**src/rtl/fft_stream_core.sv**
```systemverilog
// fft_stream_core
//   Streaming N-point radix-2 DIT FFT/IFFT (N = 2**LOG2N, 4 or 8) on a
//   single in-place complex buffer. A frame is loaded in natural order and
//   stored at bit-reversed addresses. It is then transformed with one
//   butterfly per enabled cycle and unloaded in natural order. Every
//   butterfly halves its outputs, so the result is X/N.
//
// Parameters
//   DATA_W  signed component width (6..16)
//   LOG2N   log2 of transform size (2 or 3)
//
// Ports
//   clk, rst          clock, asynchronous active-high reset
//   en                global enable; low freezes all state
//   in_valid/in_ready input handshake, in_real/in_imag sample x[k]
//   inverse           direction, captured on the x[0] beat (1 = inverse)
//   out_valid/out_ready output handshake, out_real/out_imag = X[out_index]
//   busy              high while computing or unloading
//
// Build option
//   FFT_STREAM_ROUND_EN  round half-up on every >>>6 and >>>1. When this
//                        macro is undefined, the shifts truncate.
module fft_stream_core #(
  parameter int DATA_W = 8,
  parameter int LOG2N  = 2
) (
  input  logic              clk,
  input  logic              rst,
  input  logic              en,
  input  logic              in_valid,
  output logic              in_ready,
  input  logic [DATA_W-1:0] in_real,
  input  logic [DATA_W-1:0] in_imag,
  input  logic              inverse,
  output logic              out_valid,
  input  logic              out_ready,
  output logic [DATA_W-1:0] out_real,
  output logic [DATA_W-1:0] out_imag,
  output logic [LOG2N-1:0]  out_index,
  output logic              busy
);

  localparam int N  = 1 << LOG2N;
  localparam int HB = N / 2;            // butterflies per stage
  localparam int BW = LOG2N - 1;        // butterfly counter width
  localparam int SW = (LOG2N > 2) ? 2 : 1;
  localparam int IW = DATA_W + 2;       // butterfly sum width
  localparam int PW = DATA_W + 10;      // twiddle product width

`ifdef FFT_STREAM_ROUND_EN
  localparam logic signed [PW-1:0] RND6 = PW'(32);
  localparam logic signed [IW-1:0] RND1 = IW'(1);
`else
  localparam logic signed [PW-1:0] RND6 = '0;
  localparam logic signed [IW-1:0] RND1 = '0;
`endif

  localparam logic signed [IW-1:0] SMAX = IW'((1 << (DATA_W - 1)) - 1);
  localparam logic signed [IW-1:0] SMIN = IW'(-(1 << (DATA_W - 1)));

  typedef enum logic [1:0] {S_LOAD, S_COMPUTE, S_UNLOAD} state_t;

  state_t             state;
  logic [LOG2N-1:0]   ld_cnt;
  logic [LOG2N-1:0]   out_cnt;
  logic [BW-1:0]      bf_cnt;
  logic [SW-1:0]      stg_cnt;
  logic               inv_q;
  logic               out_valid_q;
  logic               busy_q;

  logic signed [DATA_W-1:0] mem_re [N];
  logic signed [DATA_W-1:0] mem_im [N];

  logic in_acc, do_bf;

  function automatic logic [LOG2N-1:0] bitrev(input logic [LOG2N-1:0] v);
    logic [LOG2N-1:0] r;
    r = '0;
    for (int i = 0; i < LOG2N; i++) r[i] = v[LOG2N-1-i];
    return r;
  endfunction

  function automatic logic signed [DATA_W-1:0] sat(input logic signed [IW-1:0] v);
    logic signed [DATA_W-1:0] r;
    if (v > SMAX)      r = {1'b0, {(DATA_W-1){1'b1}}};
    else if (v < SMIN) r = {1'b1, {(DATA_W-1){1'b0}}};
    else               r = v[DATA_W-1:0];
    return r;
  endfunction

  assign in_ready  = en && (state == S_LOAD);
  assign in_acc    = in_ready && in_valid;
  assign do_bf     = en && (state == S_COMPUTE);
  assign out_valid = out_valid_q;
  assign busy      = busy_q;
  assign out_index = out_cnt;
  assign out_real  = mem_re[out_cnt];
  assign out_imag  = mem_im[out_cnt];

  // Butterfly datapath. Stage s pairs the entries a and b = a + 2**s.
  // The butterfly index j splits into a group part (bits above s), which is
  // shifted up by one to make room for the pair bit, and a position k
  // inside the group. The twiddle exponent is k * N / 2**(s+1).
  logic [LOG2N-1:0]         j_ext, hmask, k_idx, a_idx, b_idx, tw_e;
  logic [2:0]               e8;
  logic signed [7:0]        w_cos, w_sin, w_re, w_im;
  logic signed [PW-1:0]     wr_x, wi_x, br_x, bi_x, p_re, p_im;
  logic signed [IW-1:0]     t_re, t_im, a_re_x, a_im_x;
  logic signed [IW-1:0]     sa_re, sa_im, sb_re, sb_im;
  logic signed [DATA_W-1:0] a_re, a_im, b_re, b_im;
  logic signed [DATA_W-1:0] na_re, na_im, nb_re, nb_im;

  always_comb begin
    j_ext = LOG2N'(bf_cnt);
    hmask = (LOG2N'(1) << stg_cnt) - LOG2N'(1);
    k_idx = j_ext & hmask;
    a_idx = ((j_ext & ~hmask) << 1) | k_idx;
    b_idx = a_idx | (LOG2N'(1) << stg_cnt);
    tw_e  = k_idx << (LOG2N - 1 - int'(stg_cnt));
    // The ROM holds eighth-circle steps, so N=4 exponents scale by 2.
    e8    = 3'(tw_e) << (3 - LOG2N);

    case (e8)
      3'd1:    begin w_cos = 8'sd45;  w_sin = 8'sd45; end
      3'd2:    begin w_cos = 8'sd0;   w_sin = 8'sd64; end
      3'd3:    begin w_cos = -8'sd45; w_sin = 8'sd45; end
      default: begin w_cos = 8'sd64;  w_sin = 8'sd0;  end
    endcase
    // The forward transform uses cos - j*sin. The inverse transform
    // conjugates the twiddle.
    w_re = w_cos;
    w_im = inv_q ? w_sin : -w_sin;

    a_re = mem_re[a_idx];
    a_im = mem_im[a_idx];
    b_re = mem_re[b_idx];
    b_im = mem_im[b_idx];

    wr_x = PW'(w_re);
    wi_x = PW'(w_im);
    br_x = PW'(b_re);
    bi_x = PW'(b_im);
    p_re = wr_x * br_x - wi_x * bi_x + RND6;
    p_im = wr_x * bi_x + wi_x * br_x + RND6;
    // |W*b| is at most sqrt(2) * full scale, so it fits IW bits after >>>6.
    t_re = IW'(p_re >>> 6);
    t_im = IW'(p_im >>> 6);

    a_re_x = IW'(a_re);
    a_im_x = IW'(a_im);
    sa_re  = (a_re_x + t_re + RND1) >>> 1;
    sa_im  = (a_im_x + t_im + RND1) >>> 1;
    sb_re  = (a_re_x - t_re + RND1) >>> 1;
    sb_im  = (a_im_x - t_im + RND1) >>> 1;
    na_re  = sat(sa_re);
    na_im  = sat(sa_im);
    nb_re  = sat(sb_re);
    nb_im  = sat(sb_im);
  end

  // The buffer is not reset. Stale contents can never reach the output,
  // because out_valid stays low until a complete new frame is computed.
  always_ff @(posedge clk) begin
    if (in_acc) begin
      mem_re[bitrev(ld_cnt)] <= in_real;
      mem_im[bitrev(ld_cnt)] <= in_imag;
    end else if (do_bf) begin
      mem_re[a_idx] <= na_re;
      mem_im[a_idx] <= na_im;
      mem_re[b_idx] <= nb_re;
      mem_im[b_idx] <= nb_im;
    end
  end

  always_ff @(posedge clk or posedge rst) begin
    if (rst) begin
      state       <= S_LOAD;
      ld_cnt      <= '0;
      out_cnt     <= '0;
      bf_cnt      <= '0;
      stg_cnt     <= '0;
      inv_q       <= 1'b0;
      out_valid_q <= 1'b0;
      busy_q      <= 1'b0;
    end else if (en) begin
      case (state)
        S_LOAD: begin
          if (in_valid) begin
            if (ld_cnt == '0) inv_q <= inverse;
            if (ld_cnt == LOG2N'(N - 1)) begin
              ld_cnt <= '0;
              state  <= S_COMPUTE;
              busy_q <= 1'b1;
            end else begin
              ld_cnt <= ld_cnt + 1'b1;
            end
          end
        end
        S_COMPUTE: begin
          if (bf_cnt == BW'(HB - 1)) begin
            bf_cnt <= '0;
            if (stg_cnt == SW'(LOG2N - 1)) begin
              stg_cnt     <= '0;
              state       <= S_UNLOAD;
              out_valid_q <= 1'b1;
            end else begin
              stg_cnt <= stg_cnt + 1'b1;
            end
          end else begin
            bf_cnt <= bf_cnt + 1'b1;
          end
        end
        S_UNLOAD: begin
          if (out_ready) begin
            if (out_cnt == LOG2N'(N - 1)) begin
              out_cnt     <= '0;
              state       <= S_LOAD;
              out_valid_q <= 1'b0;
              busy_q      <= 1'b0;
            end else begin
              out_cnt <= out_cnt + 1'b1;
            end
          end
        end
        default: state <= S_LOAD;
      endcase
    end
  end

endmodule

```
**config.mk**
```make
export PLATFORM = ihp-sg13g2
export DESIGN_NAME = fft_stream_core
export DESIGN_NICKNAME = d
export VERILOG_FILES = /design/src/rtl/fft_stream_core.sv
export SDC_FILE = /design/constraint.sdc
export NUM_CORES = 1
export LEC_CHECK = 0
export BUFFER_PORTS_ARGS = -buffer_cell sg13g2_buf_2
export CAP_MARGIN = 5
export CORE_MARGIN = 24
export CORE_UTILIZATION = 60
export DETAILED_ROUTE_END_ITERATION = 10
export GPL_TIMING_DRIVEN = 0
export PLACE_DENSITY = 0.76
export SETUP_SLACK_MARGIN = 0.4
export SYNTH_ARGS = -nofsm -noshare
export SYNTH_HDL_FRONTEND = slang
export SYNTH_SLANG_ARGS = --single-unit
```
**constraint.sdc**
```tcl
create_clock -name clk -period 4.2 [get_ports clk]
set_input_delay 0.42 -clock clk [delete_from_list [all_inputs] [get_ports clk]]
set_output_delay 0.42 -clock clk [all_outputs]
set_load 0.03 [all_outputs]
```
Yosys cells after proc, flatten, opt, wreduce, memory -nomap -nowiden:

Memory sizes are Yosys's and may differ from the RTL's.
Cells that the tools add are included.

* word-level logic and storage cells: 111
* bits in registers: 11
* RAM bits: 64
* output and inout bits: 21
* memories: 2

Memory list
* mem_im: depth 4, bits a word 8, rd ports 3, clocked after memory_dff 0, write ports 2, RTL line 73 `logic signed [DATA_W-1:0] mem_im [N];`
* mem_re: depth 4, bits a word 8, rd ports 3, clocked after memory_dff 0, write ports 2, RTL line 72 `logic signed [DATA_W-1:0] mem_re [N];`

* equality and inequality tests: 11
* shift operators: 2
* order comparisons: 8
* bitwise gates (word level): 5
* multiplexer cells: 41
* $mul: 4
* reductions and logical operators: 17
* add/subtract/negate cells: 13

Operators with widths (count)
* 8-bit 2-to-1 mux: 11
* 8-bit by 8-bit multiplier with 16-bit output: 4
* 9-bit by 8-bit greater-than comparator with 1-bit output (second input constant): 4
* 9-bit by 8-bit < comparator with 1-bit output (second input constant): 4
* 2-bit by 32-bit << shifter with 2-bit output: 1
* 8-bit by 10-bit adder with 10-bit output: 2
* 2-bit 2-to-1 mux: 10
* 8-bit by 10-bit subtractor with 10-bit output: 2
* 16-bit adder: 1
* 8-bit OR reduction: 2
* 16-bit subtractor: 1
* 1-bit 2-to-1 mux: 15
* 7-bit 2-to-1 mux: 2
* 6-bit AND reduction: 2
* 2-bit inequality test (second input constant): 5
* 3-bit AND reduction: 3
* 8-bit negator: 1
* 7-bit AND reduction: 1
* 2-bit equality test (second input constant): 3
* 2-bit one-hot mux with 3 select lines: 1
* 2-bit by 1-bit adder with 2-bit output (second input constant): 2
* 2-bit by 1-bit equality test with 1-bit output (second input constant): 2
* 2-bit logical NOT: 2
* 2-bit OR: 2
* 13 further kinds: 18

Depth between registers and ports, before layout:

Gate-level depths: netlist of the first run.

* depth after elaboration: 15
* depth in mapped cells: 25

Least setup slack after synthesis of the first run:

OpenSTA, ideal clock, no wires.

* path kind: register -> register
* start point: register stg_cnt
* end point: memory mem_im[0][6]
* arrival: 2841 ps
* library setup time: 127 ps
* buffers on the path: 6
* stages on the path, launching flop included: 22
* path slack: 1232 ps
* period minus slack after synthesis: 2968 ps
* cell sequence: dfrbpq_1 buf_8 mux2_2 o21ai_1 buf_4 xnor2_1 mux2_2 buf_8 xnor2_1 buf_8 xor2_1 xnor2_1 nor3_1 nor4_2 xor2_1 nor4_2 or3_1 buf_2 and2_1 buf_2 mux2_1 o21ai_1

RTL lines
* start, declared: RTL line 67 `logic [SW-1:0] stg_cnt;`
* start signal, assigned: RTL line 208 `stg_cnt <= stg_cnt + 1'b1;`
* end, declared: RTL line 73

==> results of run 1 <==
-- registers in the layout, summed over array words and instances, names as in the netlist --
register and flops:
mem_im 32, mem_re 32, ld_cnt 2, out_index 2, state 2, bf_cnt 1, busy 1, inv_q 1
out_valid 1, stg_cnt 1
-- worst max-delay path, cell delays in order (launching register included) --
cell and delay, ns:
dfrbpq_1 0.19, buf_8 0.10, buf_16 0.07, buf_4 0.13, buf_8 0.10, buf_4 0.11, buf_2 0.10, buf_1 0.18
o21ai_1 0.10, buf_1 0.20, a21oi_1 0.11, nor2_1 0.06, o21ai_1 0.19, a221oi_1 0.15, buf_1 0.10, nor3_1 0.16
nor2_1 0.10, nor4_2 0.22, xnor2_1 0.24, a22oi_1 0.12, buf_2 0.12, or3_1 0.15, buf_2 0.09, and2_1 0.08
buf_2 0.09, mux2_1 0.16, o21ai_1 0.12
-- cell type report --
class | instances | area share [%]
flip-flops and latches | 75 | 17.0
multi-input cells | 1162 | 59.3
inverters | 35 | 0.892
clock inverters | 5 | 0.126
clock buffers | 17 | 3.47
plain buffers | 224 | 10.0
repair buffers | 176 | 7.04
tie cells | 64 | 2.15
-- synth_stat cells, drive strengths merged, types with 35 or more instances --
cell,count
buf,224
o21ai,144
nand2,131
nor2,117
a21oi,112
xnor2,92
dfrbpq,75
a22oi,65
a221oi,57
and2,54
mux2,54
nand3,52
a21o,50
nor3,37
inv,35
-- what timing repair did --
action,4_1_cts,5_1_grt
endpoints found under the hold margin,0,0
pin swaps,9,34
endpoints found under the setup margin,52,38
resized for setup,25,36
setup buffers,11,47
-- through the flow --
step	setup TNS [ns]	instance area, µm²	util (%)
after CTS	0	21000	68.7
after global routing	0	21600	70.4
after floorplan	0	19200	-
final	0	21600	70.4
after detailed placement	-8.25	20100	65.6
after global placement	0	19500	63.8
-- cell families (layout without fill, tap and decap cells) --
family,Yosys count,count (layout),synth area share (%)
simple gates,545,545,25.7
compound gates,428,428,24.1
buf+inv,259,457,12.5
xor+xnor,117,117,9.07
flops,75,75,19.6
mux,72,72,8.93
other cells,1,64,0.0388
-- per-layer routing --
| layer | vias to the layer above | part of all wire (%) |
|---|---|---|
| Metal5 | - | 0.82 |
| Metal4 | 44 | 14 |
| Metal3 | 926 | 43 |
| Metal2 | 5643 | 43 |
| Metal1 | 5748 | - |
-- final timing paths --
path,startpoint,endpoint,slack (ns),depth (start not counted)
worst max register to register,bf_cnt$_DFFE_PP0P_,mem_im[0][6]$_DFFE_PP_,0.51,26
worst min-delay path,inverse,inv_q$_DFFE_PP0P_,0.30,3
min in group asynchronous,rst,state[0]$_DFFE_PP0P_,0.44,2
worst min register to register,mem_im[0][5]$_DFFE_PP_,mem_im[0][5]$_DFFE_PP_,0.31,2
worst max-delay path,bf_cnt$_DFFE_PP0P_,mem_im[0][6]$_DFFE_PP_,0.51,26
max in group asynchronous,rst,out_index[1]$_DFFE_PP0P_,3.40,3
-- layout by cell type (no fill, tap or decap), drive strengths merged --
master  count
a21o       50
a21oi     112
a221oi     57
a22oi      65
and2       54
and3       14
and4        3
buf       417
dfrbpq     75
inv        40
mux2       54
mux4       18
nand2     131
nand2b     29
nand3      52
nand3b     10
nand4      15
nor2      117
nor2b      23
nor3       37
nor4       17
o21ai     144
or2        24
or3        11
or4         8
tiehi      64
xnor2      92
xor2       25
==> run metrics, run 1 <==
RSZ-0062 raised after global routing=false; Yosys reg bits=75; routing usage on Metal4=2.13%; final wirelength=55.3 mm; Port Buffers=41; leading area contributor after synthesis=dfrbpq_1; Area Overhead vs Synth=15.2%; CTS tree=built; CTS buffer count=17; area occupied by multi-input gates=12800 µm²; GPL Wtd Cong=0.538; worst clock skew=0.00453 ns; global route total overflow=0; global-route wire length before repair=80.6 mm; root buf cell=buf_8; Starting DRT DRC Count=1156; Worst Hold Class=in2reg; Reg area=3670 µm²; outcome=finished with violations; antenna-violating nets left=0; top_reg_cell synth=dfrbpq_1; Critical Path Start Type=flop; Placement Setup Slack=-0.485 ns; endpoint class of the critical path=flop; post-synthesis sequential area ratio=19.6%; final hold violations=0; Ports=43; Die Area=50500 µm²; Ant. Diodes=0; share of cells above drive strength 1=12.1%; Clock Path Buffers=2; Vias=12.4k; CTS H-tree lvls=4; number of distinct library cells after synthesis=41; wl on Metal2=23.8 mm; hold_buf cts=0; violated checks=max-fanout violations; critical path peak fanout=8; Max Fclk=271 MHz; Min Hold Slack=0.299 ns; FILL cells=1594; max-fanout violation count=1; min Tclk post-route=3.69 ns; Starting Density=61.1%; TAP cells=0; drt wl/cell=31.4 µm; critical path required time=4.35 ns; Final Worst Setup Slack=0.506 ns; Worst-path clk slew=0.03 ns; kind of critical path=reg2reg; gr usage total=13.8%; Post-Syn Area=18700 µm²; routed vias/inst=7.03; vias in the first global route=11.4k; top cells by area, synth=dfrbpq_1 20%, xnor2_1 7.1%, o21ai_1 7.0%, buf_1 5.7%, a21oi_1 5.2%; Syn Inst Count=1497; Final Cycle Share=88.0%; chip width=225 µm; cell row count=46; critical path arrival=3.85 ns; Metal3 WL=23.5 mm; slew at the pin closest to its max-slew limit=0.418 ns; Pre-Repair DR Iteration Count=5; clock sink total=75; largest net degree at the start of global routing=17; GR Metal2 Demand/Resource=33.2%; top cell type's share of synthesized area=19.6%; final setup violating endpoints=0; DR DRC count=0; Syn. warnings=1; slew margin rel.=83.3%; initial antenna violation count=0; WL Metal4=7.51 mm; Cell Count, Final, Fillers Out=1758; grt peak-use layer=Metal2; Final Slew Violations=0; worst skew pair latency=0.30 ns; # nets final=1777; DP Cell Count=1678; number of max-cap violations=0; DP HPWL=44.5 mm; Avg Cell Area, Syn=12.5 µm²; GR Util Metal3=21.4%; Die H=225 µm; Core Region=30600 µm²
Power of run 1 is not shown: default switching activity piles up to over one toggle a cycle in this logic, so the estimate is an artifact.
==> run 2, diff against run 1 <==
--- a/config.mk
+++ b/config.mk
@@ -7,6 +7,7 @@
 export LEC_CHECK = 0
 export BUFFER_PORTS_ARGS = -buffer_cell sg13g2_buf_2
 export CAP_MARGIN = 5
+export CORE_ASPECT_RATIO = 0.75
 export CORE_MARGIN = 24
 export CORE_UTILIZATION = 60
 export DETAILED_ROUTE_END_ITERATION = 10
==> run metrics, run 2 (same netlist as run 1, synthesis figures left out) <==
outcome=finished with violations; violated checks=max-fanout violations; final setup violating endpoints=0 (unchanged); Ports=43 (unchanged); chip width=252 µm (+12%); vias in the first global route=11.4k (+0.71%); global-route wire length before repair=82.8 mm (+2.8%); critical path peak fanout=8 (unchanged); max-fanout violation count=1 (unchanged); final hold violations=0 (unchanged); hold_buf cts=0 (unchanged); slew at the pin closest to its max-slew limit=0.422 ns (+0.00459 ns); CTS H-tree lvls=4 (unchanged); Largest regs=mem_im: 32 flops, mem_re: 32 flops; DP HPWL=45.7 mm (+2.6%); CTS tree=built; slew margin rel.=83.2% (-0.18 points); Worst Hold Class=reg2reg; antenna-violating nets left=0 (unchanged); kind of critical path=reg2reg; highest routed metal layer=Metal5; Starting DRT DRC Count=1050 (-9.2%); Die H=201 µm (-11%); gr usage total=14.6% (+0.71 points); Port Buffers=41 (unchanged); final core occ=71.2% (+0.73 points); Metal3 WL=26.6 mm (+13%); Area Overhead vs Synth=14.1%; worst skew pair latency=0.30 ns (about the same); initial antenna violation count=0 (unchanged); share of cells above drive strength 1=11.0% (-1.1 points); Final Slew Violations=0 (unchanged); TAP cells=0 (unchanged); critical path required time=4.37 ns (+0.02 ns); min Tclk post-route=3.63 ns (-0.0620 ns); clock sink total=75 (unchanged); wl on Metal2=23.1 mm (-2.9%); Min Hold Slack=0.297 ns (-0.00216 ns); Ant. Diodes=0 (unchanged); Worst-path clk slew=0.03 ns (about the same); GPL Wtd Cong=0.552 (+2.6%); Die Area=50600 µm² (+0.35%); # nets final=1763 (-0.79%); Core Region=30000 µm² (-2.0%); worst clock skew=0.00633 ns (+0.00179 ns); RSZ-0062 raised after global routing=false; flop2flop setup slack=0.57 ns (+0.06 ns); largest net degree at the start of global routing=17 (unchanged); Clock Path Buffers=2 (unchanged); Starting Density=62.4% (+1.3 points); commonest non-fill, non-tap cell in the layout=buf_1; Critical Path Start Type=flop; routed vias/inst=7.04 (+0.17%); FILL cells=1527 (-4.2%); DR DRC count=0 (unchanged); number of max-cap violations=0 (unchanged); commonest cells after routing, fill and taps aside=236 x buf_1, 144 x o21ai_1, 130 x nand2_1; CTS buffer count=17 (unchanged); Vias=12.3k (-0.62%); global route total overflow=0 (unchanged); cell row count=39 (-15%); Pre-Repair DR Iteration Count=5 (unchanged); endpoint class of the critical path=flop; final wirelength=56.9 mm (+3.1%); Final Cycle Share=86.5% (-1.5 points); root buf cell=buf_8; critical path arrival=3.80 ns (-0.05 ns); Max Fclk=275 MHz (+1.7%); drt wl/cell=32.7 µm (+3.9%); WL Metal4=5.97 mm (-20%)
[run 2: repair_timing]
action | in CTS | in global routing
pin swaps | 5 | 27
resized for setup | 6 | 32
setup buffers | 8 | 36
setup endpoints to repair | 26 | 32
[run 2: through the flow]
| step | setup TNS, ns | std cells | setup WS, ns | area (µm²) |
|---|---|---|---|---|
| 2_1_floorplan | 0 | 1560 | 1.23 | 19200 |
| 3_3_place_gp | 0 | 1601 | 0.631 | 19500 |
| 3_5_place_dp | -0.231 | 1678 | -0.0776 | 20100 |
| 4_1_cts | 0 | 1708 | 0.402 | 21000 |
| 5_1_grt | 0 | 1744 | 0.368 | 21300 |
| 6_report | 0 | 1744 | 0.568 | 21300 |
[run 2: final cells by class]
| cell class | count | area [µm²] | share of cell area [%] |
|---|---|---|---|
| Inverter | 35 | 192 | 0.901 |
| Buffer | 224 | 2160 | 10.1 |
| Multi-Input combinational cell | 1162 | 12700 | 59.6 |
| Clock inverter | 5 | 27.2 | 0.127 |
| Tie cell | 64 | 464 | 2.18 |
| Sequential cell | 75 | 3670 | 17.2 |
| Timing Repair Buffer | 162 | 1350 | 6.32 |
| Clock buffer | 17 | 749 | 3.51 |
[run 2: worst paths after layout]
check                                          from  cells after the start                        to
worst max-delay path            stg_cnt$_DFFE_PP0P_                     24    mem_im[1][6]$_DFFE_PP_
worst min-delay path               busy$_DFFE_PP0P_                      2          busy$_DFFE_PP0P_
worst max register to register  stg_cnt$_DFFE_PP0P_                     24    mem_im[1][6]$_DFFE_PP_
worst min register to register     busy$_DFFE_PP0P_                      2          busy$_DFFE_PP0P_
max in group asynchronous                       rst                      3  out_index[1]$_DFFE_PP0P_
min in group asynchronous                       rst                      2     out_valid$_DFFE_PP0P_
[run 2: layer usage]
metal,track usage (%),vias up
Metal5,0.870,-
Metal1,-,5712
Metal2,31.4,5530
Metal4,1.69,95
Metal3,25.0,947
[run 2: critical path: stages, from the launching register on]
cell and delay (ns):
dfrbpq_1 0.19, buf_8 0.09, buf_16 0.08, buf_4 0.12, mux2_2 0.21, o21ai_1 0.17
buf_4 0.14, buf_2 0.13, nor2_1 0.05, a221oi_1 0.23, buf_2 0.15, mux2_1 0.20
and3_1 0.11, or3_1 0.15, buf_2 0.10, and3_1 0.09, nor4_2 0.21, xor2_1 0.14
nor4_2 0.23, or3_1 0.13, buf_2 0.09, and2_1 0.09, buf_2 0.10, mux2_1 0.19
o21ai_1 0.10
Power of run 2 is left out for the same reason.
==> run 3, diff against run 2 <==
--- a/config.mk
+++ b/config.mk
@@ -8,10 +8,11 @@
 export BUFFER_PORTS_ARGS = -buffer_cell sg13g2_buf_2
 export CAP_MARGIN = 5
 export CORE_ASPECT_RATIO = 0.75
-export CORE_MARGIN = 24
+export CORE_MARGIN = 30
 export CORE_UTILIZATION = 60
 export DETAILED_ROUTE_END_ITERATION = 10
 export GPL_TIMING_DRIVEN = 0
+export MAX_ROUTING_LAYER = Metal4
 export PLACE_DENSITY = 0.76
 export SETUP_SLACK_MARGIN = 0.4
 export SYNTH_ARGS = -nofsm -noshare
==> run metrics, run 3 (same netlist as run 1, synthesis figures left out) <==
Largest regs=mem_im: 32 flops, mem_re: 32 flops; routed vias/inst=7.09 (+0.62%); Starting DRT DRC Count=1228 (+17%); RSZ-0062 raised after global routing=false; Area Overhead vs Synth=13.7%; flop2flop setup slack=0.47 ns (-0.10 ns); GPL Wtd Cong=0.695 (+26%); Final Slew Violations=0 (unchanged); Final Cycle Share=88.8% (+2.3 points); number of max-cap violations=0 (unchanged); endpoint class of the critical path=flop; initial antenna violation count=0 (unchanged); clock sink total=75 (unchanged); Critical Path Start Type=flop; critical path arrival=3.91 ns (+0.11 ns); CP startpoint=stg_cnt$_DFFE_PP0P_; Worst Hold Class=in2reg; Max Fclk=268 MHz (-2.6%); DP Cell Count=1678 (unchanged); worst reg2reg path depth=25 (+4.2%); reg2reg start=stg_cnt$_DFFE_PP0P_; Final Worst Setup Slack=0.472 ns (-0.0955 ns); root buf cell=buf_8; critical path required time=4.38 ns (about the same); CTS tree=built; final setup violating endpoints=0 (unchanged); Core Region=30800 µm² (+2.6%); Worst setup endpoint=mem_re[0][7]$_DFFE_PP_; violated checks=max-fanout violations; worst skew pair latency=0.30 ns (about the same); antenna-violating nets left=0 (unchanged); final wirelength=57.5 mm (+1.0%); commonest cells after routing, fill and taps aside=234 x buf_1, 144 x o21ai_1, 129 x nand2_1; TAP cells=0 (unchanged); CTS H-tree lvls=4 (unchanged); Worst-path clk slew=0.03 ns (about the same); commonest non-fill, non-tap cell in the layout=buf_1; cell row count=40 (+2.6%); global route total overflow=0 (unchanged); Cell Count, Final, Fillers Out=1739 (-0.29%); Ant. Diodes=0 (unchanged); Vias=12.3k (+0.33%); slew margin rel.=81.3% (-1.8 points); max-fanout violation count=1 (unchanged); CTS buffer count=17 (unchanged); Critical Path Max Stage Delay=0.27 ns (+0.04 ns); Port Buffers=41 (unchanged); # nets final=1758 (-0.28%); Die Area=56200 µm² (+11%); outcome=finished with violations; Starting Density=60.8% (-1.6 points); Ports=43 (unchanged); share of cells above drive strength 1=11.2% (+0.15 points); global-route wire length before repair=84.1 mm (+1.6%); Pre-Repair DR Iteration Count=6 (+1); Die H=213 µm (+6.0%); final hold violations=0 (unchanged); final core occ=69.2% (-2.0 points); gr usage total=18.1% (+3.5 points); Clock Path Buffers=2 (unchanged); min Tclk post-route=3.73 ns (+0.0956 ns); Worst R2R End=mem_re[0][7]$_DFFE_PP_; setup TNS=0 ns (unchanged); Placement Setup Slack=0.0540 ns (+0.132 ns); vias in the first global route=11.5k (+0.53%); chip width=264 µm (+4.8%); drt wl/cell=33.1 µm (+1.3%); kind of critical path=reg2reg; slew at the pin closest to its max-slew limit=0.469 ns (+0.0461 ns); critical path peak fanout=8 (unchanged); DR DRC count=0 (unchanged); largest net degree at the start of global routing=17 (unchanged); DP HPWL=45.9 mm (+0.46%); hold_buf cts=0 (unchanged); Slowest cell on crit path=buf_1; worst clock skew=0.00751 ns (+0.00118 ns)
run 3: cell types whose count changed in the layout (fill, tap and decap cells not counted):
cell     change
buf_4        -7
mux2_1       -1
buf_2        +4
mux2_2       +1
nor2_2       +2
nand2_2      +1
nor2b_2      +1
nor2b_1      -1
nand2_1      -1
buf_1        -2
nor2_1       -2
run 3: layout make-up:
class | instances | area [µm²]
plain buffers | 224 | 2160
clock inverters | 5 | 27.2
repair buffers | 157 | 1280
inverters | 35 | 192
clock buffers | 17 | 749
flip-flops and latches | 75 | 3670
fillers | 1589 | 9490
tie cells | 64 | 464
multi-input cells | 1162 | 12700
run 3: what timing repair did:
action	CTS	global route
pin swaps	6	22
resized for setup	5	28
setup buffers	9	30
endpoints found under the setup margin	20	29
run 3: worst max-delay path: cells and delay by family (launching register included):
kind,cells,cell delay (ns)
AOI/OAI and AO/OA,12,1.53
buffers and inverters,11,1.43
xor gates and xnor gates,1,0.27
DFF,1,0.19
and+or+nand+nor,1,0.17
run 3: worst min-delay path by stage:
stage	startpoint	to	slack (ns)	depth (start not counted)
floorplan	mem_im[0][6]$_DFFE_PP_	mem_im[0][6]$_DFFE_PP_	0.27	2
global placement	mem_im[0][0]$_DFFE_PP_	mem_im[0][0]$_DFFE_PP_	0.29	2
detailed placement	out_valid$_DFFE_PP0P_	out_valid$_DFFE_PP0P_	0.29	2
CTS	inverse	inv_q$_DFFE_PP0P_	0.29	3
global route	inverse	inv_q$_DFFE_PP0P_	0.30	3
finish	inverse	inv_q$_DFFE_PP0P_	0.30	3
run 3: per-stage QoR:
step	hold WS, ns	cell area [µm²]
after floorplan	0.270	19200
after global placement	0.285	19500
after detailed placement	0.288	20100
after CTS	0.289	21000
after global routing	0.296	21300
final	0.295	21300
run 3: per-layer routing:
metal   vias to the layer above  global-route usage, %  wire length (µm)
Metal1                     5697                      -                 -
Metal2                     5686                   29.0             23800
Metal3                      942                   23.4             28200
Metal4                        0                  0.464              5510
Metal5                        -                      -                 0
Power of run 3 is left out for the same reason.
